This design was run with modified .lib files in place of the original ASAP7 PDK's. Gate delays, capacitances and power were changed (see the excerpt below), so these are not the results of the original ASAP7. The PDK's .lef, .gds and wire RC files are unchanged.

$ cat config.mk
export PLATFORM = asap7
export DESIGN_NAME = vector_control_sequencer
export DESIGN_NICKNAME = d
export VERILOG_FILES = /design/src/rtl/vcs_pkg.sv /design/src/rtl/vcs_decode.sv /design/src/rtl/vector_control_sequencer.sv
export SDC_FILE = /design/constraint.sdc
export NUM_CORES = 1
export LEC_CHECK = 0
export BC_NLDM_LIB_FILES = /design/modified/asap7sc7p5t_AO_RVT_FF_nldm_211120.lib /design/modified/asap7sc7p5t_INVBUF_RVT_FF_nldm_220122.lib /design/modified/asap7sc7p5t_OA_RVT_FF_nldm_211120.lib /design/modified/asap7sc7p5t_SIMPLE_RVT_FF_nldm_211120.lib /design/modified/asap7sc7p5t_SEQ_RVT_FF_nldm_220123.lib
export BUFFER_PORTS_ARGS = -buffer_cell BUFx2_ASAP7_75t_R
export CAP_MARGIN = 20
export CORE_UTILIZATION = 54
export CORNER = BC
export CTS_CLUSTER_DIAMETER = 8
export DETAILED_ROUTE_END_ITERATION = 6
export GPL_TIMING_DRIVEN = 0
export PLACE_DENSITY = 0.81
export SLEW_MARGIN = 20
export SYNTH_ARGS = -nofsm -noshare
export SYNTH_HDL_FRONTEND = slang
export SYNTH_HIERARCHICAL = 1
export SYNTH_MINIMUM_KEEP_SIZE = 0
export SYNTH_SLANG_ARGS = --single-unit
$ cat constraint.sdc
# times in ps, capacitances in fF
create_clock -name clk -period 270 [get_ports clk]
set_clock_uncertainty 20 [all_clocks]
set_input_delay 13.5 -clock clk [delete_from_list [all_inputs] [get_ports clk]]
set_output_delay 13.5 -clock clk [all_outputs]
set_load 5 [all_outputs]
$ cat src/rtl/vcs_pkg.sv
// Shared types for the vector control sequencer:
// opcodes, ALU encodings and the control word bundle.
package vcs_pkg;

  localparam logic [4:0] OP_R  = 5'b01100;
  localparam logic [4:0] OP_I  = 5'b00100;
  localparam logic [4:0] OP_LD = 5'b00000;
  localparam logic [4:0] OP_ST = 5'b01000;
  localparam logic [4:0] OP_BR = 5'b11000;
  localparam logic [4:0] OP_V  = 5'b10101;

  typedef enum logic [1:0] {
    ALUOP_ADD = 2'b00,
    ALUOP_SUB = 2'b01,
    ALUOP_FN  = 2'b10
  } aluop_e;

  typedef enum logic [2:0] {
    ALU_ADD = 3'b000,
    ALU_SUB = 3'b001,
    ALU_AND = 3'b010,
    ALU_OR  = 3'b011,
    ALU_SLT = 3'b101
  } aluctl_e;

  typedef struct packed {
    logic       regwrite;
    logic       alusrc;
    logic       memwrite;
    logic       resultsrc;
    logic       branch;
    logic       vectorial;
    logic       illegal;
    logic [1:0] immsrc;
    logic [2:0] aluctl;
  } ctrl_word_t;

  typedef enum logic {
    S_IDLE,
    S_VECTOR
  } state_e;

endpackage

$ cat src/rtl/vcs_decode.sv
// Combinational main + ALU decode into a control word.
// Bad funct3 on an ALUOp=10 op turns into an illegal, non-writing word.
module vcs_decode
  import vcs_pkg::*;
(
  input  logic [4:0] Op,
  input  logic [2:0] funct3,
  input  logic [6:0] funct7,
  output ctrl_word_t cw
);

  aluop_e aluop;
  logic   rtype;
  logic   unused_f7;

  assign unused_f7 = ^{funct7[6], funct7[4:0]};

  always_comb begin
    cw    = '0;
    aluop = ALUOP_ADD;
    rtype = 1'b0;
    unique case (1'b1)
      (Op == OP_R): begin
        cw.regwrite = 1'b1;
        aluop       = ALUOP_FN;
        rtype       = 1'b1;
      end
      (Op == OP_I): begin
        cw.regwrite = 1'b1;
        cw.alusrc   = 1'b1;
        aluop       = ALUOP_FN;
      end
      (Op == OP_LD): begin
        cw.regwrite  = 1'b1;
        cw.alusrc    = 1'b1;
        cw.resultsrc = 1'b1;
      end
      (Op == OP_ST): begin
        cw.memwrite = 1'b1;
        cw.alusrc   = 1'b1;
        cw.immsrc   = 2'b01;
      end
      (Op == OP_BR): begin
        cw.branch = 1'b1;
        cw.immsrc = 2'b10;
        aluop     = ALUOP_SUB;
      end
      (Op == OP_V): begin
        cw.regwrite  = 1'b1;
        cw.vectorial = 1'b1;
        aluop        = ALUOP_FN;
        rtype        = 1'b1;
      end
      default: cw.illegal = 1'b1;
    endcase

    unique case (aluop)
      ALUOP_ADD: cw.aluctl = ALU_ADD;
      ALUOP_SUB: cw.aluctl = ALU_SUB;
      default: begin
        unique case (funct3)
          3'b000:
            cw.aluctl = (funct7[5] && rtype)
                      ? ALU_SUB : ALU_ADD;
          3'b010: cw.aluctl = ALU_SLT;
          3'b110: cw.aluctl = ALU_OR;
          3'b111: cw.aluctl = ALU_AND;
          default: begin
            cw.illegal  = 1'b1;
            cw.regwrite = 1'b0;
            cw.memwrite = 1'b0;
            cw.aluctl   = ALU_ADD;
          end
        endcase
      end
    endcase
  end

endmodule

$ cat src/rtl/vector_control_sequencer.sv
// Registered control word with vector beat sequencing.
// Vector ops hold off fetch until their last beat is consumed.
module vector_control_sequencer
  import vcs_pkg::*;
#(
  parameter int NUM_LANES = 4,
  parameter int VLEN_MAX  = 16,
  localparam int VW = $clog2(VLEN_MAX + 1),
  localparam int EW = (VLEN_MAX > 1)
                    ? $clog2(VLEN_MAX) : 1
) (
  input  logic                 clk,
  input  logic                 rst,
  input  logic                 in_valid,
  output logic                 in_ready,
  input  logic [4:0]           Op,
  input  logic [2:0]           funct3,
  input  logic [6:0]           funct7,
  input  logic [VW-1:0]        vl,
  output logic                 out_valid,
  input  logic                 out_ready,
  output logic                 RegWrite,
  output logic                 ALUSrc,
  output logic                 MemWrite,
  output logic                 ResultSrc,
  output logic                 Branch,
  output logic                 vectorial,
  output logic                 illegal,
  output logic [1:0]           ImmSrc,
  output logic [2:0]           ALUControl,
  output logic [EW-1:0]        elem_base,
  output logic [NUM_LANES-1:0] lane_mask,
  output logic                 last,
  output logic                 busy
);

  localparam logic [VW-1:0] VMAX = VW'(VLEN_MAX);
  localparam logic [VW-1:0] NL   = VW'(NUM_LANES);

  function automatic logic [NUM_LANES-1:0]
    mask_of(input logic [VW-1:0] b,
            input logic [VW-1:0] n);
    logic [NUM_LANES-1:0] m;
    for (int i = 0; i < NUM_LANES; i++)
      m[i] = (32'(b) + 32'(i)) < 32'(n);
    return m;
  endfunction

  function automatic logic
    last_of(input logic [VW-1:0] b,
            input logic [VW-1:0] n);
    return (32'(b) + 32'(NUM_LANES)) >= 32'(n);
  endfunction

  state_e               state, state_nxt;
  ctrl_word_t           dec, cw_q;
  logic [VW-1:0]        vl_in_eff, vl_eff_q, base_nxt;
  logic [EW-1:0]        base_q;
  logic [NUM_LANES-1:0] mask_q;
  logic                 last_q, valid_q, rdy_en;
  logic                 accept, fire, vec_in;

  vcs_decode u_dec (
    .Op     (Op),
    .funct3 (funct3),
    .funct7 (funct7),
    .cw     (dec)
  );

  assign vec_in    = dec.vectorial && !dec.illegal;
  assign vl_in_eff = (vl > VMAX) ? VMAX : vl;
  assign base_nxt  = VW'(base_q) + NL;
  assign accept    = in_valid && in_ready;
  assign fire      = valid_q && out_ready;

  always_ff @(posedge clk or negedge rst) begin
    if (!rst) state <= S_IDLE;
    else      state <= state_nxt;
  end

  always_comb begin
    state_nxt = state;
    unique case (state)
      S_IDLE:
        if (accept && vec_in && (vl_in_eff > NL))
          state_nxt = S_VECTOR;
      S_VECTOR:
        if (fire && last_q)
          state_nxt = S_IDLE;
      default: state_nxt = S_IDLE;
    endcase
  end

  always_comb begin
    busy     = (state != S_IDLE);
    in_ready = rdy_en && (state == S_IDLE)
            && (!valid_q || out_ready);
  end

  always_ff @(posedge clk or negedge rst) begin
    if (!rst) begin
      rdy_en   <= 1'b0;
      valid_q  <= 1'b0;
      cw_q     <= '0;
      vl_eff_q <= '0;
      base_q   <= '0;
      mask_q   <= '0;
      last_q   <= 1'b0;
    end else begin
      rdy_en <= 1'b1;
      if (accept) begin
        valid_q <= 1'b1;
        cw_q    <= dec;
        base_q  <= '0;
        mask_q  <= '1;
        last_q  <= 1'b1;
        if (vec_in) begin
          vl_eff_q <= vl_in_eff;
          mask_q   <= mask_of('0, vl_in_eff);
          last_q   <= last_of('0, vl_in_eff);
          if (vl_in_eff == '0)
            cw_q.regwrite <= 1'b0;
        end
      end else if (fire && (state == S_VECTOR)
                   && !last_q) begin
        base_q <= EW'(base_nxt);
        mask_q <= mask_of(base_nxt, vl_eff_q);
        last_q <= last_of(base_nxt, vl_eff_q);
      end else if (fire) begin
        valid_q <= 1'b0;
      end
    end
  end

  assign out_valid  = valid_q;
  assign RegWrite   = cw_q.regwrite;
  assign ALUSrc     = cw_q.alusrc;
  assign MemWrite   = cw_q.memwrite;
  assign ResultSrc  = cw_q.resultsrc;
  assign Branch     = cw_q.branch;
  assign vectorial  = cw_q.vectorial;
  assign illegal    = cw_q.illegal;
  assign ImmSrc     = cw_q.immsrc;
  assign ALUControl = cw_q.aluctl;
  assign elem_base  = base_q;
  assign lane_mask  = mask_q;
  assign last       = last_q;

endmodule

$ cat asap7_excerpts/config.mk
# Excerpt of asap7/config.mk
# The design's config.mk overrides what is set with ?=.
export DONT_USE_CELLS          = *x1p*_ASAP7* *xp*_ASAP7*
export DONT_USE_CELLS          += SDF* ICG*
export PLACE_DENSITY ?= 0.60
export MIN_ROUTING_LAYER       ?= M2
export MIN_CLK_ROUTING_LAYER   ?= M4
export MAX_ROUTING_LAYER       ?= M7
$ cat asap7_excerpts/tech.lef
# Excerpt of asap7/lef/asap7_tech_1x_201209.lef
LAYER M1
  TYPE ROUTING ;
  DIRECTION VERTICAL ;
  PITCH 0.036 ;
  WIDTH 0.018 ;
END M1
LAYER M2
  TYPE ROUTING ;
  DIRECTION HORIZONTAL ;
  WIDTH 0.018 ;
  PITCH 0.045 0.036 ;
END M2
LAYER M3
  TYPE ROUTING ;
  DIRECTION VERTICAL ;
  PITCH 0.036 ;
  WIDTH 0.018 ;
END M3
LAYER M4
  TYPE ROUTING ;
  DIRECTION HORIZONTAL ;
  PITCH 0.048 ;
  WIDTH 0.024 ;
END M4
LAYER M5
  TYPE ROUTING ;
  DIRECTION VERTICAL ;
  PITCH 0.048 ;
  WIDTH 0.024 ;
END M5
LAYER M6
  TYPE ROUTING ;
  DIRECTION HORIZONTAL ;
  PITCH 0.064 ;
  WIDTH 0.032 ;
END M6
LAYER M7
  TYPE ROUTING ;
  DIRECTION VERTICAL ;
  PITCH 0.064 ;
  WIDTH 0.032 ;
  TYPE ROUTING ;
  DIRECTION VERTICAL ;
END M7
# Excerpt of asap7/lef/asap7sc7p5t_28_R_1x_220121a.lef
SITE asap7sc7p5t
  CLASS CORE ;
  SIZE 0.054 BY 0.270 ;
END asap7sc7p5t
$ cat asap7_excerpts/setRC.tcl
# Excerpt of asap7/setRC.tcl
# kohm/um and fF/um, for estimates until the routed wires are extracted.
set_layer_rc -layer M2 -resistance 4.62311E-02 -capacitance 1.84542E-01
set_layer_rc -layer M3 -resistance 3.63251E-02 -capacitance 1.53955E-01
set_layer_rc -layer M4 -resistance 2.03083E-02 -capacitance 1.89434E-01
set_layer_rc -layer M5 -resistance 1.93005E-02 -capacitance 1.71593E-01
set_layer_rc -layer M6 -resistance 1.18619E-02 -capacitance 1.76146E-01
set_layer_rc -layer M7 -resistance 1.25311E-02 -capacitance 1.47030E-01
set_wire_rc -signal -resistance 3.23151E-02 -capacitance 1.73323E-01
set_wire_rc -clock -resistance 5.13971E-02 -capacitance 1.44549E-01
$ cat asap7_excerpts/modified/cells.lib
/* Modified .lib (not the original ASAP7 values) */
/* An excerpt, not the whole library; the values are the modified ones that the flow read. Cells:
   for some kinds of gate, the type with the most instances after synthesis (run 1). Some cells of
   the worst setup path after synthesis (run 1) are included. Some of that path's arcs have their
   delay table, with only the index points near the path's slews and loads. Where several tables fit
   an arc's edges, the slowest sets its delay; tables that set no delay on this path are left out.
   The other tables are samples, cut to their first index points. All files have the units and
   conditions of the first. Other cells, attributes and tables are omitted. */
/* /design/modified/asap7sc7p5t_AO_RVT_FF_nldm_211120.lib (modified) */
library (asap7sc7p5t_AO_RVT_FF_nldm_211120) {
  delay_model : table_lookup;
  capacitive_load_unit (1,ff);
  leakage_power_unit : "1pW";
  time_unit : "1ps";
  voltage_unit : "1V";
  input_threshold_pct_fall : 50;
  input_threshold_pct_rise : 50;
  nom_voltage : 0.77;
  output_threshold_pct_fall : 50;
  output_threshold_pct_rise : 50;
  slew_lower_threshold_pct_fall : 10;
  slew_lower_threshold_pct_rise : 10;
  slew_upper_threshold_pct_fall : 90;
  slew_upper_threshold_pct_rise : 90;
  lu_table_template (delay_template_7x7_x1) {
    variable_1 : input_net_transition;
    variable_2 : total_output_net_capacitance;
  }
  cell (AO21x1_ASAP7_75t_R) {
    area : 0.08748;
    leakage_power () {
      value : 119.742;
    }
    pin (Y) {
      direction : output;
      function : "(A1 * A2) + (B)";
      max_capacitance : 46.08;
    }
    pin (A1) {
      direction : input;
      capacitance : 0.477406;
    }
    pin (A2) {
      direction : input;
      capacitance : 0.488313;
    }
    pin (B) {
      direction : input;
      capacitance : 0.488537;
    }
  }
  cell (AO221x1_ASAP7_75t_R) {
    area : 0.1458;
    pin (Y) {
      direction : output;
      function : "(A1 * A2) + (B1 * B2) + (C)";
      max_capacitance : 46.08;
      timing () {
        related_pin : "B1";
        timing_sense : positive_unate;
        timing_type : combinational;
        when : "(A1 * !A2 * B2 * !C)";
        cell_rise (delay_template_7x7_x1) {
          index_1 ("5, 10, 20");
          index_2 ("0.72, 1.44, 2.88");
          values ( \
            "19.4803, 22.4764, 27.6056", \
            "21.035, 24.0214, 29.1344", \
            "24.263, 27.2406, 32.3521" \
          );
        }
      }
    }
    pin (A1) {
      direction : input;
      capacitance : 0.403786;
    }
    pin (A2) {
      direction : input;
      capacitance : 0.377463;
    }
    pin (B1) {
      direction : input;
      capacitance : 0.439235;
    }
    pin (B2) {
      direction : input;
      capacitance : 0.413941;
    }
    pin (C) {
      direction : input;
      capacitance : 0.411497;
    }
  }
}
/* /design/modified/asap7sc7p5t_INVBUF_RVT_FF_nldm_220122.lib (modified) */
library (asap7sc7p5t_INVBUF_RVT_FF_nldm_211120) {
  lu_table_template (delay_template_7x7_x1) {
    variable_1 : input_net_transition;
    variable_2 : total_output_net_capacitance;
  }
  power_lut_template (power_template_7x7_x1) {
    variable_1 : input_transition_time;
    variable_2 : total_output_net_capacitance;
  }
  cell (BUFx2_ASAP7_75t_R) {
    area : 0.0729;
    leakage_power () {
      value : 192.223;
    }
    pin (Y) {
      direction : output;
      function : "A";
      max_capacitance : 92.16;
      timing () {
        related_pin : "A";
        timing_sense : positive_unate;
        timing_type : combinational;
        cell_fall (delay_template_7x7_x1) {
          index_1 ("5, 10, 20");
          index_2 ("2.88, 5.76");
          values ( \
            "22.3159, 27.772", \
            "24.6605, 30.0748", \
            "29.1425, 34.5607" \
          );
        }
      }
    }
    pin (A) {
      direction : input;
      capacitance : 0.536649;
    }
  }
  cell (INVx1_ASAP7_75t_R) {
    area : 0.04374;
    leakage_power () {
      value : 39.4656;
    }
    pin (Y) {
      direction : output;
      function : "!A";
      max_capacitance : 46.08;
      internal_power () {
        related_pin : "A";
        rise_power (power_template_7x7_x1) {
          index_1 ("5, 10, 20");
          index_2 ("0.72, 1.44, 2.88");
          values ( \
            "0.159236, 0.163999, 0.167906", \
            "0.153317, 0.156183, 0.159084", \
            "0.155385, 0.156505, 0.157439" \
          );
        }
      }
    }
    pin (A) {
      direction : input;
      capacitance : 0.560647;
    }
  }
  cell (INVx2_ASAP7_75t_R) {
    area : 0.05832;
    pin (Y) {
      direction : output;
      function : "!A";
      max_capacitance : 92.16;
      timing () {
        related_pin : "A";
        timing_sense : negative_unate;
        timing_type : combinational;
        cell_rise (delay_template_7x7_x1) {
          index_1 ("20, 40");
          index_2 ("5.76, 11.52");
          values ( \
            "13.6215, 20.1833", \
            "18.1977, 26.0953" \
          );
        }
      }
    }
    pin (A) {
      direction : input;
      capacitance : 1.08277;
    }
  }
}
/* /design/modified/asap7sc7p5t_OA_RVT_FF_nldm_211120.lib (modified) */
library (asap7sc7p5t_OA_RVT_FF_nldm_211120) {
  lu_table_template (delay_template_7x7_x1) {
    variable_1 : input_net_transition;
    variable_2 : total_output_net_capacitance;
  }
  cell (OA211x2_ASAP7_75t_R) {
    area : 0.11664;
    pin (Y) {
      direction : output;
      function : "(A1 * B * C) + (A2 * B * C)";
      max_capacitance : 92.16;
      timing () {
        related_pin : "C";
        timing_sense : positive_unate;
        timing_type : combinational;
        when : "(A1 * A2 * B)";
        cell_fall (delay_template_7x7_x1) {
          index_1 ("10, 20, 40");
          index_2 ("1.44, 2.88");
          values ( \
            "39.2787, 43.276", \
            "43.7733, 47.7772", \
            "53.493, 57.4997" \
          );
        }
      }
    }
    pin (A1) {
      direction : input;
      capacitance : 0.546578;
    }
    pin (A2) {
      direction : input;
      capacitance : 0.576123;
    }
    pin (B) {
      direction : input;
      capacitance : 0.441387;
    }
    pin (C) {
      direction : input;
      capacitance : 0.451734;
    }
  }
  cell (OA21x2_ASAP7_75t_R) {
    area : 0.10206;
    leakage_power () {
      value : 211.923;
    }
    pin (Y) {
      direction : output;
      function : "(A1 * B) + (A2 * B)";
      max_capacitance : 92.16;
    }
    pin (A1) {
      direction : input;
      capacitance : 0.624541;
    }
    pin (A2) {
      direction : input;
      capacitance : 0.654975;
    }
    pin (B) {
      direction : input;
      capacitance : 0.642684;
    }
  }
}
/* /design/modified/asap7sc7p5t_SIMPLE_RVT_FF_nldm_211120.lib (modified) */
library (asap7sc7p5t_SIMPLE_RVT_FF_nldm_250407) {
  lu_table_template (delay_template_7x7) {
    variable_1 : input_net_transition;
    variable_2 : total_output_net_capacitance;
  }
  power_lut_template (power_template_7x7) {
    variable_1 : input_transition_time;
    variable_2 : total_output_net_capacitance;
  }
  cell (AND2x2_ASAP7_75t_R) {
    area : 0.08748;
    cell_leakage_power : 108.754;
    leakage_power () {
      value : 108.754;
    }
    pin (Y) {
      direction : output;
      function : "(A * B)";
      max_capacitance : 92.16;
      timing () {
        related_pin : "A";
        timing_sense : positive_unate;
        timing_type : combinational;
        cell_rise (delay_template_7x7) {
          index_1 ("5, 10, 20");
          index_2 ("1.44, 2.88, 5.76");
          values ( \
            "23.7489, 27.8154, 34.8302", \
            "25.334, 29.3967, 36.4022", \
            "28.1631, 32.2472, 39.2735" \
          );
        }
      }
      internal_power () {
        related_pin : "B";
        rise_power (power_template_7x7) {
          index_1 ("5, 10");
          index_2 ("1.44, 2.88");
          values ( \
            "0.433106, 0.447569", \
            "0.426557, 0.439198" \
          );
        }
      }
    }
    pin (A) {
      direction : input;
      capacitance : 0.616424;
    }
    pin (B) {
      direction : input;
      capacitance : 0.628942;
    }
  }
  cell (FAx1_ASAP7_75t_R) {
    area : 0.20412;
    cell_leakage_power : 221.054;
    leakage_power () {
      value : 221.054;
    }
    pin (CON) {
      direction : output;
      function : "(!A * !B) + (!A * !CI) + (!B * !CI)";
      max_capacitance : 46.08;
    }
    pin (SN) {
      direction : output;
      function : "(A * B * !CI) + (A * !B * CI) + (!A * B * CI) + (!A * !B * !CI)";
      max_capacitance : 46.08;
      timing () {
        related_pin : "CON";
        timing_sense : negative_unate;
        timing_type : combinational_rise;
        when : "(!A * !B * CI)";
        cell_rise (delay_template_7x7) {
          index_1 ("20, 40");
          index_2 ("0.72, 1.44");
          values ( \
            "12.3089, 15.504", \
            "15.9854, 20.2116" \
          );
        }
      }
    }
    pin (A) {
      direction : input;
      capacitance : 2.04328;
    }
    pin (B) {
      direction : input;
      capacitance : 2.24198;
    }
    pin (CI) {
      direction : input;
      capacitance : 1.65129;
    }
  }
  cell (NAND2x1_ASAP7_75t_R) {
    area : 0.08748;
    cell_leakage_power : 161.38;
    leakage_power () {
      value : 161.38;
    }
    pin (Y) {
      direction : output;
      function : "(!A) + (!B)";
      max_capacitance : 46.08;
      timing () {
        related_pin : "A";
        timing_sense : negative_unate;
        timing_type : combinational;
        cell_rise (delay_template_7x7) {
          index_1 ("5, 10, 20");
          index_2 ("0.72, 1.44");
          values ( \
            "11.71, 14.7334", \
            "14.1849, 17.2264", \
            "18.5644, 22.1833" \
          );
        }
      }
    }
    pin (A) {
      direction : input;
      capacitance : 0.917133;
    }
    pin (B) {
      direction : input;
      capacitance : 0.918467;
    }
  }
  cell (NOR2x1_ASAP7_75t_R) {
    area : 0.08748;
    cell_leakage_power : 78.4427;
    leakage_power () {
      value : 78.4427;
    }
    pin (Y) {
      direction : output;
      function : "(!A * !B)";
      max_capacitance : 46.08;
      timing () {
        related_pin : "A";
        timing_sense : negative_unate;
        timing_type : combinational;
        cell_rise (delay_template_7x7) {
          index_1 ("5, 10, 20");
          index_2 ("0.72, 1.44");
          values ( \
            "8.64918, 11.0573", \
            "10.2028, 12.6877", \
            "12.2043, 15.167" \
          );
        }
      }
    }
    pin (A) {
      direction : input;
      capacitance : 1.07855;
    }
    pin (B) {
      direction : input;
      capacitance : 1.09315;
    }
  }
  cell (OR3x1_ASAP7_75t_R) {
    area : 0.08748;
    cell_leakage_power : 93.1926;
    leakage_power () {
      value : 93.1926;
    }
    pin (Y) {
      direction : output;
      function : "(A) + (B) + (C)";
      max_capacitance : 46.08;
      timing () {
        related_pin : "A";
        timing_sense : positive_unate;
        timing_type : combinational;
        cell_rise (delay_template_7x7) {
          index_1 ("5, 10, 20");
          index_2 ("0.72, 1.44");
          values ( \
            "11.9826, 14.4793", \
            "13.6706, 16.1705", \
            "15.9763, 18.5122" \
          );
        }
      }
    }
    pin (A) {
      direction : input;
      capacitance : 0.549104;
    }
    pin (B) {
      direction : input;
      capacitance : 0.515077;
    }
    pin (C) {
      direction : input;
      capacitance : 0.542865;
    }
  }
  cell (TIEHIx1_ASAP7_75t_R) {
    area : 0.04374;
    cell_leakage_power : 1.02917;
    leakage_power () {
      value : 1.02917;
    }
    pin (H) {
      direction : output;
      function : "1";
    }
  }
}
/* /design/modified/asap7sc7p5t_SEQ_RVT_FF_nldm_220123.lib (modified) */
library (asap7sc7p5t_SEQ_RVT_FF_nldm_220123) {
  lu_table_template (delay_template_7x7) {
    variable_1 : input_net_transition;
    variable_2 : total_output_net_capacitance;
  }
  power_lut_template (passive_power_template_7x1) {
    variable_1 : input_transition_time;
  }
  cell (DFFASRHQNx1_ASAP7_75t_R) {
    area : 0.37908;
    leakage_power () {
      value : 367.995;
    }
    pin (QN) {
      direction : output;
      function : "IQN";
      max_capacitance : 46.08;
      timing () {
        related_pin : "CLK";
        timing_sense : non_unate;
        timing_type : rising_edge;
        cell_fall (delay_template_7x7) {
          index_1 ("5, 10");
          index_2 ("0.72, 1.44");
          values ( \
            "35.4267, 39.2275", \
            "36.913, 40.7186" \
          );
        }
      }
    }
    pin (CLK) {
      direction : input;
      capacitance : 0.49812;
      internal_power () {
        when : "(!D * !RESETN * !SETN * !QN)";
        rise_power (passive_power_template_7x1) {
          index_1 ("5, 10");
          values ( \
            "0.28098, 0.276914" \
          );
        }
      }
    }
    pin (D) {
      direction : input;
      capacitance : 0.617195;
    }
    pin (RESETN) {
      direction : input;
      capacitance : 0.79488;
    }
    pin (SETN) {
      direction : input;
      capacitance : 1.15282;
    }
    ff (IQN,IQNN) {
      clear : "!SETN";
      clocked_on : "CLK";
      next_state : "!D";
      preset : "!RESETN";
    }
  }
}
(results with the modified .lib)
* Word-level counts from Yosys, hierarchy flattened
Cells that the tools add are included.
** Operators by class
- Add/sub/neg operators :: 5
- $lt $le $gt $ge :: 12
- Eq/ne operators :: 10
- Muxes and demuxes :: 36
- Bitwise operators :: 1
- Reduce and logical (&&, ||, !) cells :: 30
** Operator list (count)
- 2-to-1 mux 1 bit :: 25
- 2-to-1 mux 4 bit :: 5
- < comparator 6 x 5 -> 1 bit :: 3
- adder 5 x 2 -> 6 bit, second input constant :: 2
- case mux 3 bit (4 select lines) :: 1
- logical AND 1 bit :: 11
- == test 5 x 4 -> 1 bit, second input constant :: 2
- == test 5 bit, second input constant :: 2
- logical NOT 5 bit :: 2
- < comparator 1 x 5 -> 1 bit, first input constant :: 2
- < comparator 2 x 5 -> 1 bit, first input constant :: 2
- case mux 2 bit (2 select lines) :: 2
- OR reduction 4 bit :: 2
- adder 5 x 1 -> 6 bit, second input constant :: 1
- adder 5 x 3 -> 6 bit, second input constant :: 1
- == test 3 bit, second input constant :: 2
- greater-or-equal comparator 6 x 5 -> 1 bit :: 1
- case mux 3 bit (2 select lines) :: 1
- OR reduction 3 bit :: 2
- OR reduction 6 bit :: 1
- adder 4 x 3 -> 5 bit, second input constant :: 1
- == test 5 x 3 -> 1 bit, second input constant :: 1
- greater-or-equal comparator 3 x 5 -> 1 bit, first input constant :: 1
- greater-than comparator 5 x 3 -> 1 bit, second input constant :: 1
- other kinds (15) :: 20
** Storage, ports and cells
- Register bits :: 29
- Input port bits :: 24

* Logic depth before layout (Yosys ltp)
Gate-level depths: netlist (run 1).
- Depth after elaboration :: 12
- Mapped depth :: 8
- Mapped depth without buffers :: 7

* By module
Netlist (run 1), hierarchy kept.
** Modules (own cells, without submodules)
- vector_control_sequencer :: times used 1, cells an instance 158, area an instance 21.768 sq um, seq. area each 10.235 sq um
- vcs_decode :: times used 1, cells an instance 35, area an instance 3.310 sq um, seq. area each 0.000 sq um

* Least setup slack after synthesis (run 1)
OpenSTA, ideal clock, no wires.
- Path type :: register to register
- Start point :: reg base_q[2], in the netlist elem_base[2]
- End point :: reg mask_q[0], in the netlist lane_mask[0]
- Library setup time :: 14.3 ps
- Data arrival time :: 213.2 ps
- Slack :: 22.5 ps
- Stages on the path, launching flop included :: 9
- Buffers on the path :: 2
- Clock period less this slack :: 247.5 ps
- Cell sequence :: DFFASRHQNx1 BUFx2 INVx2 FAx1 INVx1 OA211x2 OAI21x1 AO221x1 BUFx2
** On the way
- Cells in the longest elaborated chain, start to end :: 4
** RTL lines
- start, declared :: RTL line vector_control_sequencer.sv:58 : logic [EW-1:0] base_q;
- start signal, assigned :: RTL line vector_control_sequencer.sv:126 : base_q <= EW'(base_nxt);
- adder 4 x 3 -> 5 bit :: RTL line vector_control_sequencer.sv:72 : assign base_nxt = VW'(base_q) + NL;
- < comparator 5 bit :: RTL line vector_control_sequencer.sv:45 : m[i] = (32'(b) + 32'(i)) < 32'(n);
- 2-to-1 mux 4 bit :: RTL line vector_control_sequencer.sv:124 : end else if (fire && (state == S_VECTOR)
- 2-to-1 mux 4 bit :: RTL line vector_control_sequencer.sv:111 : if (accept) begin
- end signal, assigned :: RTL line vector_control_sequencer.sv:119 : mask_q <= mask_of('0, vl_in_eff);
- end signal, assigned :: RTL line vector_control_sequencer.sv:127 : mask_q <= mask_of(base_nxt, vl_eff_q);
- end, declared :: RTL line vector_control_sequencer.sv:59 : logic [NUM_LANES-1:0] mask_q;
No other way between the ends. The select of a mux whose other input is x is not followed.
A chain may end at the register's enable or synchronous reset.

* Use of the excerpt's cells after synthesis (run 1)
** Cells by type
- INVx1 :: count 32, area of all instances 1.400 sq um
- DFFASRHQNx1 :: count 27, area of all instances 10.235 sq um
- AND2x2 :: count 19, area of all instances 1.662 sq um
- AO21x1 :: count 11, area of all instances 0.962 sq um
- OA21x2 :: count 8, area of all instances 0.816 sq um
- BUFx2 :: count 8, area of all instances 0.583 sq um
- OR3x1 :: count 6, area of all instances 0.525 sq um
- NAND2x1 :: count 5, area of all instances 0.437 sq um
- NOR2x1 :: count 5, area of all instances 0.437 sq um
- OA211x2 :: count 3, area of all instances 0.350 sq um
- INVx2 :: count 2, area of all instances 0.117 sq um
- FAx1 :: count 1, area of all instances 0.204 sq um
- AO221x1 :: count 1, area of all instances 0.146 sq um
- TIEHIx1 :: count 1, area of all instances 0.044 sq um
- other types (23) :: count 64, area of all instances 7.159 sq um
- total :: count 193, area of all instances 25.078 sq um

* Slew, load and delay along the worst setup path after synthesis (run 1)
OpenSTA, ideal clock, no wires.
** Start of the path
- Path type :: register to register
- Clock arrival at the launching flip-flop :: 0.0 ps
** Arcs
- DFFASRHQNx1 :: arc CLK to QN, transitions rise to fall, input slew 0.0 ps, fanout 1, load capacitance 0.54 fF, cell delay 33.0 ps
- BUFx2 :: arc A to Y, transitions fall to fall, input slew 12.8 ps, fanout 7, load capacitance 5.34 fF, cell delay 30.5 ps
- INVx2 :: arc A to Y, transitions fall to rise, input slew 23.3 ps, fanout 6, load capacitance 9.21 fF, cell delay 18.5 ps
- FAx1 :: arc A to CON, transitions rise to fall, input slew 26.9 ps, fanout 1, load capacitance 0.65 fF, cell delay 14.3 ps
- FAx1 :: arc CON to SN, transitions fall to rise, input slew 25.1 ps, fanout 1, load capacitance 0.56 fF, cell delay 12.5 ps
- INVx1 :: arc A to Y, transitions rise to fall, input slew 26.4 ps, fanout 4, load capacitance 2.47 fF, cell delay 12.4 ps
- OA211x2 :: arc C to Y, transitions fall to fall, input slew 15.4 ps, fanout 1, load capacitance 1.39 fF, cell delay 41.6 ps
- OAI21x1 :: arc B to Y, transitions fall to rise, input slew 15.3 ps, fanout 1, load capacitance 0.44 fF, cell delay 8.3 ps
- AO221x1 :: arc B1 to Y, transitions rise to rise, input slew 19.5 ps, fanout 1, load capacitance 0.54 fF, cell delay 23.3 ps
- BUFx2 :: arc A to Y, transitions rise to rise, input slew 10.4 ps, fanout 1, load capacitance 0.62 fF, cell delay 18.8 ps
** End of the path
- Data arrival time :: 213.2 ps
- Required time :: 235.7 ps
- Slack :: 22.5 ps

(results with the modified .lib)
==> results of run 1 <==
[sequential cells by signal, indices dropped and copies added, names as in the netlist, 2 cells and up]
| signal | cells |
|---|---|
| elem_base | 2 |
| ALUControl | 3 |
| ImmSrc | 2 |
| vl_eff_q | 5 |
| lane_mask | 4 |
[logic make-up after synthesis]
group,after synthesis,share of synthesized area [%]
adders and majority gates,2,1.337
DFF,27,40.81
AOI/OAI and AO/OA,53,23.66
and+or+nand+nor,63,23.84
other,2,0.3488
buffers and inverters,46,10.00
[where the power goes]
group	internal, mW	leakage [nW]	switching, mW
Clock	0.0157	0.384	0.0440
Combinational	0.0608	27.0	0.105
Sequential	0.115	5.79	0.0105
Total	0.192	33.2	0.160
[per-stage QoR]
step	instance area, um^2	instances	total power [mW]	setup slack (ps)
finish	33.07	342	0.3513	9.074
global route	33.07	342	0.3650	2.985
CTS	32.88	340	0.3526	8.942
detailed placement	30.55	308	0.2868	-14.39
global placement	30.55	308	0.2853	-11.77
floorplan	26.30	221	0.2484	22.51
[repair_timing]
action / CTS / global route
hold endpoints to repair: 38 / 0
resized for setup: 0 / 1
setup buffers: 0 / 2
setup endpoints to repair: 0 / 3
hold buffers: 28 / 0
[layout by cell type, fill, tap and decap left out, types with 3 or more instances in the layout]
master and n:
OR2x2_ASAP7_75t_R 5, TIEHIx1_ASAP7_75t_R 28, NOR2x1_ASAP7_75t_R 5, AO21x2_ASAP7_75t_R 7, BUFx2_ASAP7_75t_R 79, AND4x2_ASAP7_75t_R 4, OAI21x1_ASAP7_75t_R 4, AO21x1_ASAP7_75t_R 11
NAND2x1_ASAP7_75t_R 5, AOI21x1_ASAP7_75t_R 8, OA21x2_ASAP7_75t_R 8, AND3x1_ASAP7_75t_R 9, AND3x2_ASAP7_75t_R 3, BUFx3_ASAP7_75t_R 4, OR3x1_ASAP7_75t_R 6, AND2x2_ASAP7_75t_R 19
AO32x1_ASAP7_75t_R 4, DFFASRHQNx1_ASAP7_75t_R 27, INVx1_ASAP7_75t_R 32, OA211x2_ASAP7_75t_R 3
[path summary, 6_finish.rpt]
kind	slack, ps	end	start
max	9	vl_eff_q[0]$_DFFE_PN0P_	Op[3]
min	3	ALUControl[1]$_DFFE_PN0P_	funct3[2]
max reg2reg	12	vl_eff_q[0]$_DFFE_PN0P_	out_valid$_DFFE_PN0P_
min reg2reg	21	lane_mask[2]$_DFFE_PN0P_	lane_mask[2]$_DFFE_PN0P_
max in group asynchronous	187	elem_base[3]$_DFFE_PN0P_	rst
min in group asynchronous	14	ALUSrc$_DFFE_PN0P_	rst
[worst reg2reg max path, delay by kind of cell (launching register included)]
kind            cells  stage delay, ps
simple gates        3              94
buf+inv             3              71
flops               1              52
compound gates      2              21
[final cells by class]
cell class / count / area, um^2 / share of cell area (%)
clock buffers: 4 / 0.2916 / 0.8818
inverters: 35 / 1.604 / 4.850
multi-input cells: 118 / 12.26 / 37.08
well taps: 48 / 1.400 / 4.233
plain buffers: 11 / 0.9040 / 2.734
flip-flops and latches: 27 / 10.24 / 30.95
tie cells: 30 / 1.312 / 3.968
repair buffers: 69 / 5.059 / 15.30
[per-layer routing]
metal	up-vias	track usage (%)	wire length [um]
M2	1063	17.50	185
M4	24	2.555	47
M5	0	2.784	20
M1	814	-	-
M6	0	0	0
M3	113	16.52	234
M7	-	0	0
==> metrics.md, run 1 <==
| Metric | Value |
|---|---|
| Post-detailed-route wirelength per cell | `1.427 um` |
| Number of cells on the worst hold path | `4` |
| Initial DRC count | `36` |
| Power Density | `10620 nW/um^2` |
| Total wire length | `approximately 500 um` |
| Kind of critical path | `in2reg` |
| Cell types occupying the most area after synthesis | `DFFASRHQNx1_ASAP7_75t_R, AND2x2_ASAP7_75t_R, INVx1_ASAP7_75t_R` |
| Synth Instances | `193` |
| Clock sink count | `27` |
| RSZ-0062 raised after global routing | `false` |
| Path length in cells of the critical path | `12` |
| Die X | `8.814 um` |
| Final core utilization | `75.60%` |
| Worst EP required | `about 300 ps` |
| Antenna Cells | `0` |
| FF+latch count, synth | `27` |
| H-tree level count | `1` |
| Most frequent cell after synthesis | `INVx1_ASAP7_75t_R` |
| Share of synthesized area occupied by flip-flops and latches | `40.81%` |
| Number of global-route vias before repair | `1920` |
| Minimum clock period after layout | `about 260 ps` |
| Die Area | `77.69 um^2` |
| Largest net degree at the start of global routing | `28` |
| Detailed Routing Iterations Pass 1 | `2` |
| Number of failing setup endpoints in the final timing report | `0` |
| Synth Area per Inst | `0.1299 um^2` |
| Relative slew slack | `61.50%` |
| Status | `completed` |
| Clock insertion delay at the later pin of the skew report | `54 ps` |
| Maximum clock frequency | `3.833 GHz` |
| Class of the most critical hold timing path | `in2reg` |
| Top cell family by delay on the critical path | `buffers and inverters` |
| Initial core utilization | `a little under three fifths` |
| Share of final-layout standard cells stronger than drive strength 1 | `48.64%` |
| Share of the clock period used by the worst path | `96.64%` |
| Maximum VDD drop | `~0.0026 V` |
| Number of distinct library cell variants in the gate-level netlist after synthesis | `37` |
| Maximum fanout along the worst path | `10` |
| Final count of hold timing violations | `0` |
| Startpoint class of the critical path | `input pin` |
| Most repeated library cell on the critical path | `BUFx2_ASAP7_75t_R` |
| Ports placed on the boundary | `48` |
| Sum of negative setup slack | `0 ps` |
| Routability congestion estimate from global placement | `0.5042` |
| Number of vias per cell after detailed routing | `5.889` |
| Max Root-Sink Buffers | `2` |
| Critical Path, Cell by Cell | `BUFx2 > BUFx2 > INVx4 > AND3x2 > AND4x2 > OAI21x1 > OR3x1 > BUFx6f > AOI21x1 > BUFx2 > AOI21x1 > BUFx2` |
| Area delta synth->final | `31.86%` |
| Slowest stage cell on the critical path | `AND4x2_ASAP7_75t_R` |
| Synth area leader | `DFFASRHQNx1_ASAP7_75t_R` |
| Ys flop type | `DFFASRHQNx1_ASAP7_75t_R` |
| Clock transition at the registers of the reported paths | `45 ps` |
| Logic depth of the worst register-to-register path | `8` |
| Crit path arrival time | `294 ps` |
| Total congestion overflow after global routing | `0` |
| List of most frequent post-synthesis cells | `INVx1_ASAP7_75t_R, DFFASRHQNx1_ASAP7_75t_R, AND2x2_ASAP7_75t_R` |
| # nets final | `320` |
| Actual slew at the worst max-slew pin | `between 100 and 150 ps` |
| Proportion of register bits with asynchronous set or reset after synthesis | `between 90% and 100%` |
| Synth Warn # | `33` |
| Leakage | `33.17 nW` |
| Global-route wire length before repair | `817 um` |
| Cell Rows | `24` |
| Number of buffers added on ports | `39` |
| Total via count after detailed routing | `roughly 2000` |
| Min Hold Slack | `3.218 ps` |
| Routed Antenna Nets | `0` |
| CTS Buf Count | `3` |
| Crit path buf inv count | `6` |
| Fraction of synthesized cell area taken by the top area cell type | `40.81%` |
| Global-route total usage across every layer | `8.083%` |
| Fillers | `241` |
| Number of max-capacitance violations reported | `0` |
| Number of DRC violations after detailed routing | `0` |
| Clock tree from TritonCTS | `done` |
| Die Span Y | `8.814 um` |
| Slowest stage delay, CP | `46 ps` |
| Kind of end point of the critical path | `register` |
| Root Buffer | `BUFx2_ASAP7_75t_R` |
| Total half-perimeter wirelength after legalization and detailed placement | `366.2 um` |
| Final-report max-slew violation count | `0` |
| Post-synthesis cell area | `25.08 um^2` |
| Floorplan core area | `roughly 44 um^2` |
(Power assumes the default switching activity.)
==> run 2: changes to the inputs <==
--- a/config.mk
+++ b/config.mk
@@ -8,6 +8,7 @@
 export BC_NLDM_LIB_FILES = /design/modified/asap7sc7p5t_AO_RVT_FF_nldm_211120.lib /design/modified/asap7sc7p5t_INVBUF_RVT_FF_nldm_220122.lib /design/modified/asap7sc7p5t_OA_RVT_FF_nldm_211120.lib /design/modified/asap7sc7p5t_SIMPLE_RVT_FF_nldm_211120.lib /design/modified/asap7sc7p5t_SEQ_RVT_FF_nldm_220123.lib
 export BUFFER_PORTS_ARGS = -buffer_cell BUFx2_ASAP7_75t_R
 export CAP_MARGIN = 20
+export CORE_ASPECT_RATIO = 2
 export CORE_UTILIZATION = 54
 export CORNER = BC
 export CTS_CLUSTER_DIAMETER = 8
(results with the modified .lib)
==> metrics.md, run 2 (synthesis results as in run 1) <==
| Metric | Value |
|---|---|
| Maximum clock frequency | `3.794 GHz` |
| Sw frac | `45.59%` |
| CTS Buf Count | `3` |
| Max Root-Sink Buffers | `2` |
| Clk pwr share | `17.0%` |
| Number of vias per cell after detailed routing | `5.644` |
| Cell Rows | `35` |
| Post-detailed-route wirelength per cell | `1.481 um` |
| Largest net degree at the start of global routing | `28` |
| Clock insertion delay at the later pin of the skew report | `54 ps` |
| Capture instance of the worst register-to-register path | `vl_eff_q[3]$_DFFE_PN0P_` |
| Global-route total usage across every layer | `between 8 and 9%` |
| Logic depth of the worst register-to-register path | `8` |
| Ports placed on the boundary | `48` |
| Crit. Startpoint | `out_valid$_DFFE_PN0P_` |
| Number of failing setup endpoints in the final timing report | `0` |
| H-tree level count | `1` |
| Routability congestion estimate from global placement | `0.5550` |
| Cell-internal power | `191.6 uW` |
| Largest register FFs | `5` |
| Slowest stage cell on the critical path | `DFFASRHQNx1_ASAP7_75t_R` |
| Number of DRC violations after detailed routing | `0` |
| Slowest stage delay, CP | `a little over 50 ps` |
| Status | `completed` |
| Total congestion overflow after global routing | `0` |
| Global-route wire length before repair | `897 um` |
| RSZ-0062 raised after global routing | `false` |
| Share of final-layout standard cells stronger than drive strength 1 | `48.29%` |
| # nets final | `318` |
| Number of global-route vias before repair | `2043` |
| Switching power | `160.6 uW` |
| Register bank with the most flops | `vl_eff_q` |
| Routed Antenna Nets | `0` |
| Relative slew slack | `61.59%` |
| Die X | `between 6 and 7 um` |
| Initial DRC count | `49` |
| Worst setup path endpoint | `vl_eff_q[3]$_DFFE_PN0P_` |
| Detailed Routing Iterations Pass 1 | `4` |
| Total via count after detailed routing | `2043` |
| Portion of total power attributed to combinational logic | `47.5%` |
| Min Hold Slack | `2.046 ps` |
| Startpoint class of the critical path | `register` |
| Most common library cell in the layout ignoring fill and taps | `BUFx2_ASAP7_75t_R` |
| Kind of end point of the critical path | `register` |
| Sum of negative setup slack | `0 ps` |
| Antenna Cells | `0` |
| Die Span Y | `~12 um` |
| Share of the clock period used by the worst path | `97.62%` |
| Leakage | `32.48 nW` |
| Clock sink count | `27` |
| Number of buffers added on ports | `39` |
| Clock transition at the registers of the reported paths | `~47 ps` |
| Actual slew at the worst max-slew pin | `between 100 and 150 ps` |
| Final-report max-slew violation count | `0` |
| Kind of critical path | `reg2reg` |
| Final core utilization | `74.68%` |
| Critical Path, Cell by Cell | `NOR2x1 > OR4x2 > OR3x1 > BUFx6f > AOI21x1 > BUFx2 > AOI21x1 > BUFx2` |
| Maximum fanout along the worst path | `10` |
| Number of max-capacitance violations reported | `0` |
| Part of the total power dissipated in sequential elements | `35.5%` |
| Commonest non-fill, non-tap cells in the layout | `BUFx2_ASAP7_75t_R, INVx1_ASAP7_75t_R, TIEHIx1_ASAP7_75t_R` |
| Total half-perimeter wirelength after legalization and detailed placement | `~420 um` |
| Initial core utilization | `a little under three fifths` |
| Final count of hold timing violations | `0` |
| Floorplan core area | `44.91 um^2` |
| Root Buffer | `BUFx2_ASAP7_75t_R` |
| Crit path arrival time | `between 200 and 300 ps` |
| Clock tree from TritonCTS | `done` |
| Fillers | `244` |
| Minimum clock period after layout | `approximately 260 ps` |
| Worst reg2reg setup slack | `6 ps` |
| Total wire length | `roughly 540 um` |
| Maximum VDD drop | `0.006684 V` |
| Die Area | `79.33 um^2` |
| Startpoint of the most critical register-to-register path | `out_valid$_DFFE_PN0P_` |
| Class of the most critical hold timing path | `in2reg` |
| Power Density | `10500 nW/um^2` |
| Area delta synth->final | `33.72%` |
| Worst EP required | `between 300 and 400 ps` |
[run 2: cell types whose count changed in the layout (fill, tap and decap cells not counted)]
cell	previous run	this run
BUFx3_ASAP7_75t_R	4	2
[run 2: through the flow]
step	cells	setup slack, ps	cell area, um^2	power, mW
after floorplan	221	22.51	26.30	0.2484
after global placement	330	-13.08	31.19	0.2858
after detailed placement	330	-13.72	31.19	0.2867
after CTS	361	7.398	33.45	0.3506
after global routing	362	0.5802	33.53	0.3634
final	362	6.435	33.53	0.3522
[run 2: cell type report]
| cell class | count | area, um^2 | area share [%] |
|---|---|---|---|
| Multi-Input combinational cell | 118 | 12.26 | 36.57 |
| Sequential cell | 27 | 10.24 | 30.52 |
| Timing Repair Buffer | 67 | 4.884 | 14.57 |
| Tap cell | 70 | 2.041 | 6.087 |
| Inverter | 35 | 1.604 | 4.783 |
| Tie cell | 30 | 1.312 | 3.913 |
| Buffer | 11 | 0.9040 | 2.696 |
| Clock buffer | 4 | 0.2916 | 0.8696 |
[run 2: repair_timing]
action / in CTS / in global routing
hold buffers: 27 / 1
endpoints found under the setup margin: 0 / 3
setup buffers: 0 / 0
gates resized for setup: 0 / 1
hold endpoints to repair: 38 / 1
[run 2: worst min path at each step]
stage	from	to	slack (ps)	depth (start not counted)
floorplan	rst	ALUControl[0]$_DFFE_PN0P_	-23	0
finish	funct3[2]	ALUControl[1]$_DFFE_PN0P_	2	4
CTS	vl[4]	vl_eff_q[4]$_DFFE_PN0P_	2	4
global route	funct3[2]	ALUControl[1]$_DFFE_PN0P_	2	4
global placement	vl[0]	vl_eff_q[0]$_DFFE_PN0P_	19	3
detailed placement	vl[0]	vl_eff_q[0]$_DFFE_PN0P_	20	3
[run 2: layer usage]
metal	vias to the layer above	routed length (um)	track usage [%]
M7	-	0	0
M6	0	0	0
M5	0	29	3.652
M4	26	39	1.845
M3	107	315	21.08
M2	1100	153	15.70
M1	810	-	-
[run 2: critical path: cells and delay by family, from the launching register on]
family | cells | cell delay, ps
and+or+nand+nor | 3 | 98
buffers and inverters | 3 | 72
DFF | 1 | 51
AOI/OAI and AO/OA | 2 | 20
[run 2: power by group through the flow]
stage	clock [mW]	combinational (mW)	sequential [mW]
finish	0.0599	0.167	0.125
global route	0.0621	0.175	0.126
CTS	0.0588	0.167	0.125
detailed placement	0	0.159	0.128
global placement	0	0.158	0.128
floorplan	0	0.122	0.126
==> run 3: changes to the inputs <==
--- a/config.mk
+++ b/config.mk
@@ -8,13 +8,15 @@
 export BC_NLDM_LIB_FILES = /design/modified/asap7sc7p5t_AO_RVT_FF_nldm_211120.lib /design/modified/asap7sc7p5t_INVBUF_RVT_FF_nldm_220122.lib /design/modified/asap7sc7p5t_OA_RVT_FF_nldm_211120.lib /design/modified/asap7sc7p5t_SIMPLE_RVT_FF_nldm_211120.lib /design/modified/asap7sc7p5t_SEQ_RVT_FF_nldm_220123.lib
 export BUFFER_PORTS_ARGS = -buffer_cell BUFx2_ASAP7_75t_R
 export CAP_MARGIN = 20
+export CELL_PAD_IN_SITES_DETAIL_PLACEMENT = 1
+export CELL_PAD_IN_SITES_GLOBAL_PLACEMENT = 1
 export CORE_ASPECT_RATIO = 2
-export CORE_UTILIZATION = 54
+export CORE_UTILIZATION = 38
 export CORNER = BC
 export CTS_CLUSTER_DIAMETER = 8
 export DETAILED_ROUTE_END_ITERATION = 6
 export GPL_TIMING_DRIVEN = 0
-export PLACE_DENSITY = 0.81
+export PLACE_DENSITY_LB_ADDON = 0.1
 export SLEW_MARGIN = 20
 export SYNTH_ARGS = -nofsm -noshare
 export SYNTH_HDL_FRONTEND = slang
==> constraint.sdc (replaced) <==
# times in ps, capacitances in fF
create_clock -name clk -period 220 [get_ports clk]
set_clock_uncertainty 20 [all_clocks]
set_input_delay 11 -clock clk [delete_from_list [all_inputs] [get_ports clk]]
set_output_delay 11 -clock clk [all_outputs]
set_load 5 [all_outputs]
(results with the modified .lib)
==> metrics.md, run 3 (synthesis results as in run 1) <==
| Metric | Value |
|---|---|
| Status | `finished with violations` |
| Failing checks | `negative hold slack, negative setup slack` |
| Clock tree from TritonCTS | `done` |
| Power Density | `13190 nW/um^2` |
| Final-report max-slew violation count | `0` |
| Die Span Y | `13.49 um` |
| Post-detailed-route wirelength per cell | `1.491 um` |
| Number of max-capacitance violations reported | `0` |
| Number of standard cells in the final layout excluding fillers | `383` |
| Relative slew slack | `60.47%` |
| Area of combinational cells with multiple inputs | `between 10 and 15 um^2` |
| Maximum VDD drop | `0.009938 V` |
| Clock insertion delay at the later pin of the skew report | `59 ps` |
| Maximum clock frequency | `4.050 GHz` |
| Final count of hold timing violations | `1` |
| Placed cell count | `around 340` |
| Ports placed on the boundary | `48` |
| Floorplan core area | `64.30 um^2` |
| M4 routed wirelength | `~37 um` |
| Final setup margin | `-26.90 ps` |
| Commonest non-fill, non-tap cells in the layout | `BUFx2_ASAP7_75t_R, INVx1_ASAP7_75t_R, TIEHIx1_ASAP7_75t_R` |
| Clock sink count | `27` |
| Final core utilization | `55.44%` |
| CTS Buf Count | `3` |
| Global-route wire length before repair | `around 950 um` |
| Share of the clock period used by the worst path | `112.2%` |
| Routed Antenna Nets | `0` |
| Min Hold Slack | `-0.2546 ps` |
| Max Root-Sink Buffers | `2` |
| Number of buffers added on ports | `39` |
| Largest net degree at the start of global routing | `28` |
| Total congestion overflow after global routing | `0` |
| Cell Rows | `42` |
| Total wire length | `571 um` |
| Leakage | `approximately 37 nW` |
| Root Buffer | `BUFx4_ASAP7_75t_R` |
| Sequential Area | `10.24 um^2` |
| Number of DRC violations after detailed routing | `0` |
| Startpoint class of the critical path | `register` |
| Total via count after detailed routing | `about 2100` |
| Minimum clock period after layout | `about 250 ps` |
| Class of the most critical hold timing path | `in2reg` |
| M3 wirelength from detailed routing | `roughly 310 um` |
| Fillers | `approximately 510` |
| # nets final | `325` |
| Crit path arrival time | `274 ps` |
| Area delta synth->final | `42.15%` |
| Register bank with the most flops | `vl_eff_q` |
| Top sig layer | `M5` |
| Number of failing setup endpoints in the final timing report | `24` |
| Share of final-layout standard cells stronger than drive strength 1 | `50.50%` |
| Largest register FFs | `5` |
| Most repeated library cell on the critical path | `OR2x2_ASAP7_75t_R` |
| Kind of end point of the critical path | `register` |
| Number of vias per cell after detailed routing | `around 5.4` |
| Most common library cell in the layout ignoring fill and taps | `BUFx2_ASAP7_75t_R` |
| Actual slew at the worst max-slew pin | `126.5 ps` |
| Worst setup timing slack at the placement stage | `-53.54 ps` |
| Critical Path, Cell by Cell | `OR2x2 > AND4x2 > OR2x2 > OA21x2 > AO211x2` |
| Antenna Cells | `0` |
| Global-route total usage across every layer | `approximately 7%` |
| Routability congestion estimate from global placement | `0.4968` |
| Detailed Routing Iterations Pass 1 | `2` |
| H-tree level count | `1` |
| Die X | `7.744 um` |
| Total half-perimeter wirelength after legalization and detailed placement | `417.5 um` |
| Slowest stage delay, CP | `60 ps` |
| Die Area | `104.5 um^2` |
| Worst EP required | `247 ps` |
| Kind of critical path | `reg2reg` |
| Slowest stage cell on the critical path | `AND4x2_ASAP7_75t_R` |
| Number of global-route vias before repair | `2151` |
| Maximum fanout along the worst path | `7` |
| Routed length on M2 | `200 um` |
| Initial core utilization | `39.00%` |
| RSZ-0062 raised after global routing | `true` |
| Initial DRC count | `24` |
| Clock transition at the registers of the reported paths | `30 ps` |
run 3: cell types whose count changed in the layout (fill, tap and decap cells not counted), sizes merged:
cell,delta
BUF,+7
run 3: layout make-up:
class | count | area share [%]
tie cells | 30 | 3.681
repair buffers | 76 | 16.61
well taps | 84 | 6.871
plain buffers | 9 | 2.454
inverters | 35 | 4.785
flip-flops and latches | 27 | 28.71
multi-input cells | 118 | 35.83
clock buffers | 4 | 1.063
run 3: worst paths after layout:
kind                                          start                        to  slack, ps  cells past startpoint
min in group asynchronous                       rst        ALUSrc$_DFFE_PN0P_          6                      4
min reg2reg                lane_mask[2]$_DFFE_PN0P_  lane_mask[2]$_DFFE_PN0P_         23                      1
min                                           Op[1]       illegal$_DFFE_PN0P_       -0.3                      5
max in group asynchronous                       rst  elem_base[2]$_DFFE_PN0P_        146                      4
max                           out_valid$_DFFE_PN0P_  lane_mask[1]$_DFFE_PN0P_        -27                      5
max reg2reg                   out_valid$_DFFE_PN0P_  lane_mask[1]$_DFFE_PN0P_        -27                      5
run 3: routing by layer:
metal / GRT usage [%] / vias to the layer above
M3: 15.92 / 78
M7: 0 / -
M2: 13.29 / 1143
M4: 1.924 / 26
M5: 2.620 / 0
M6: 0 / 0
M1: - / 824
run 3: stage by stage:
stage	hold slack (ps)	instance area (um^2)	setup TNS [ps]	power, mW
after CTS	0.008236	34.99	-277.9	0.4716
after global routing	0.8522	35.65	-550.3	0.4920
after floorplan	-25.40	26.58	-142.3	0.3165
final	-0.2546	35.65	-393.7	0.4703
after global placement	15.61	31.87	-630.9	0.3635
after detailed placement	15.84	31.87	-635.4	0.3657
run 3: repair_timing:
action	CTS	global route
setup buffers	7	2
hold endpoints to repair	43	0
gates cloned	0	1
endpoints found under the setup margin	21	24
hold buffers	27	0
gates resized for setup	4	7
pin swaps	9	6
run 3: critical path, delay by kind of cell, from the launching register on:
kind,cells,cell delay [ps]
AND/OR/NAND/NOR,3,116
flip-flops,1,51
AO/OA/AOI/OAI,2,48
run 3: where the power goes:
group	internal (mW)	switching, mW	leakage, nW
registers	0.141	0.0145	5.79
logic	0.0913	0.138	30.4
clock network	0.0306	0.0553	0.601
total	0.263	0.207	36.7
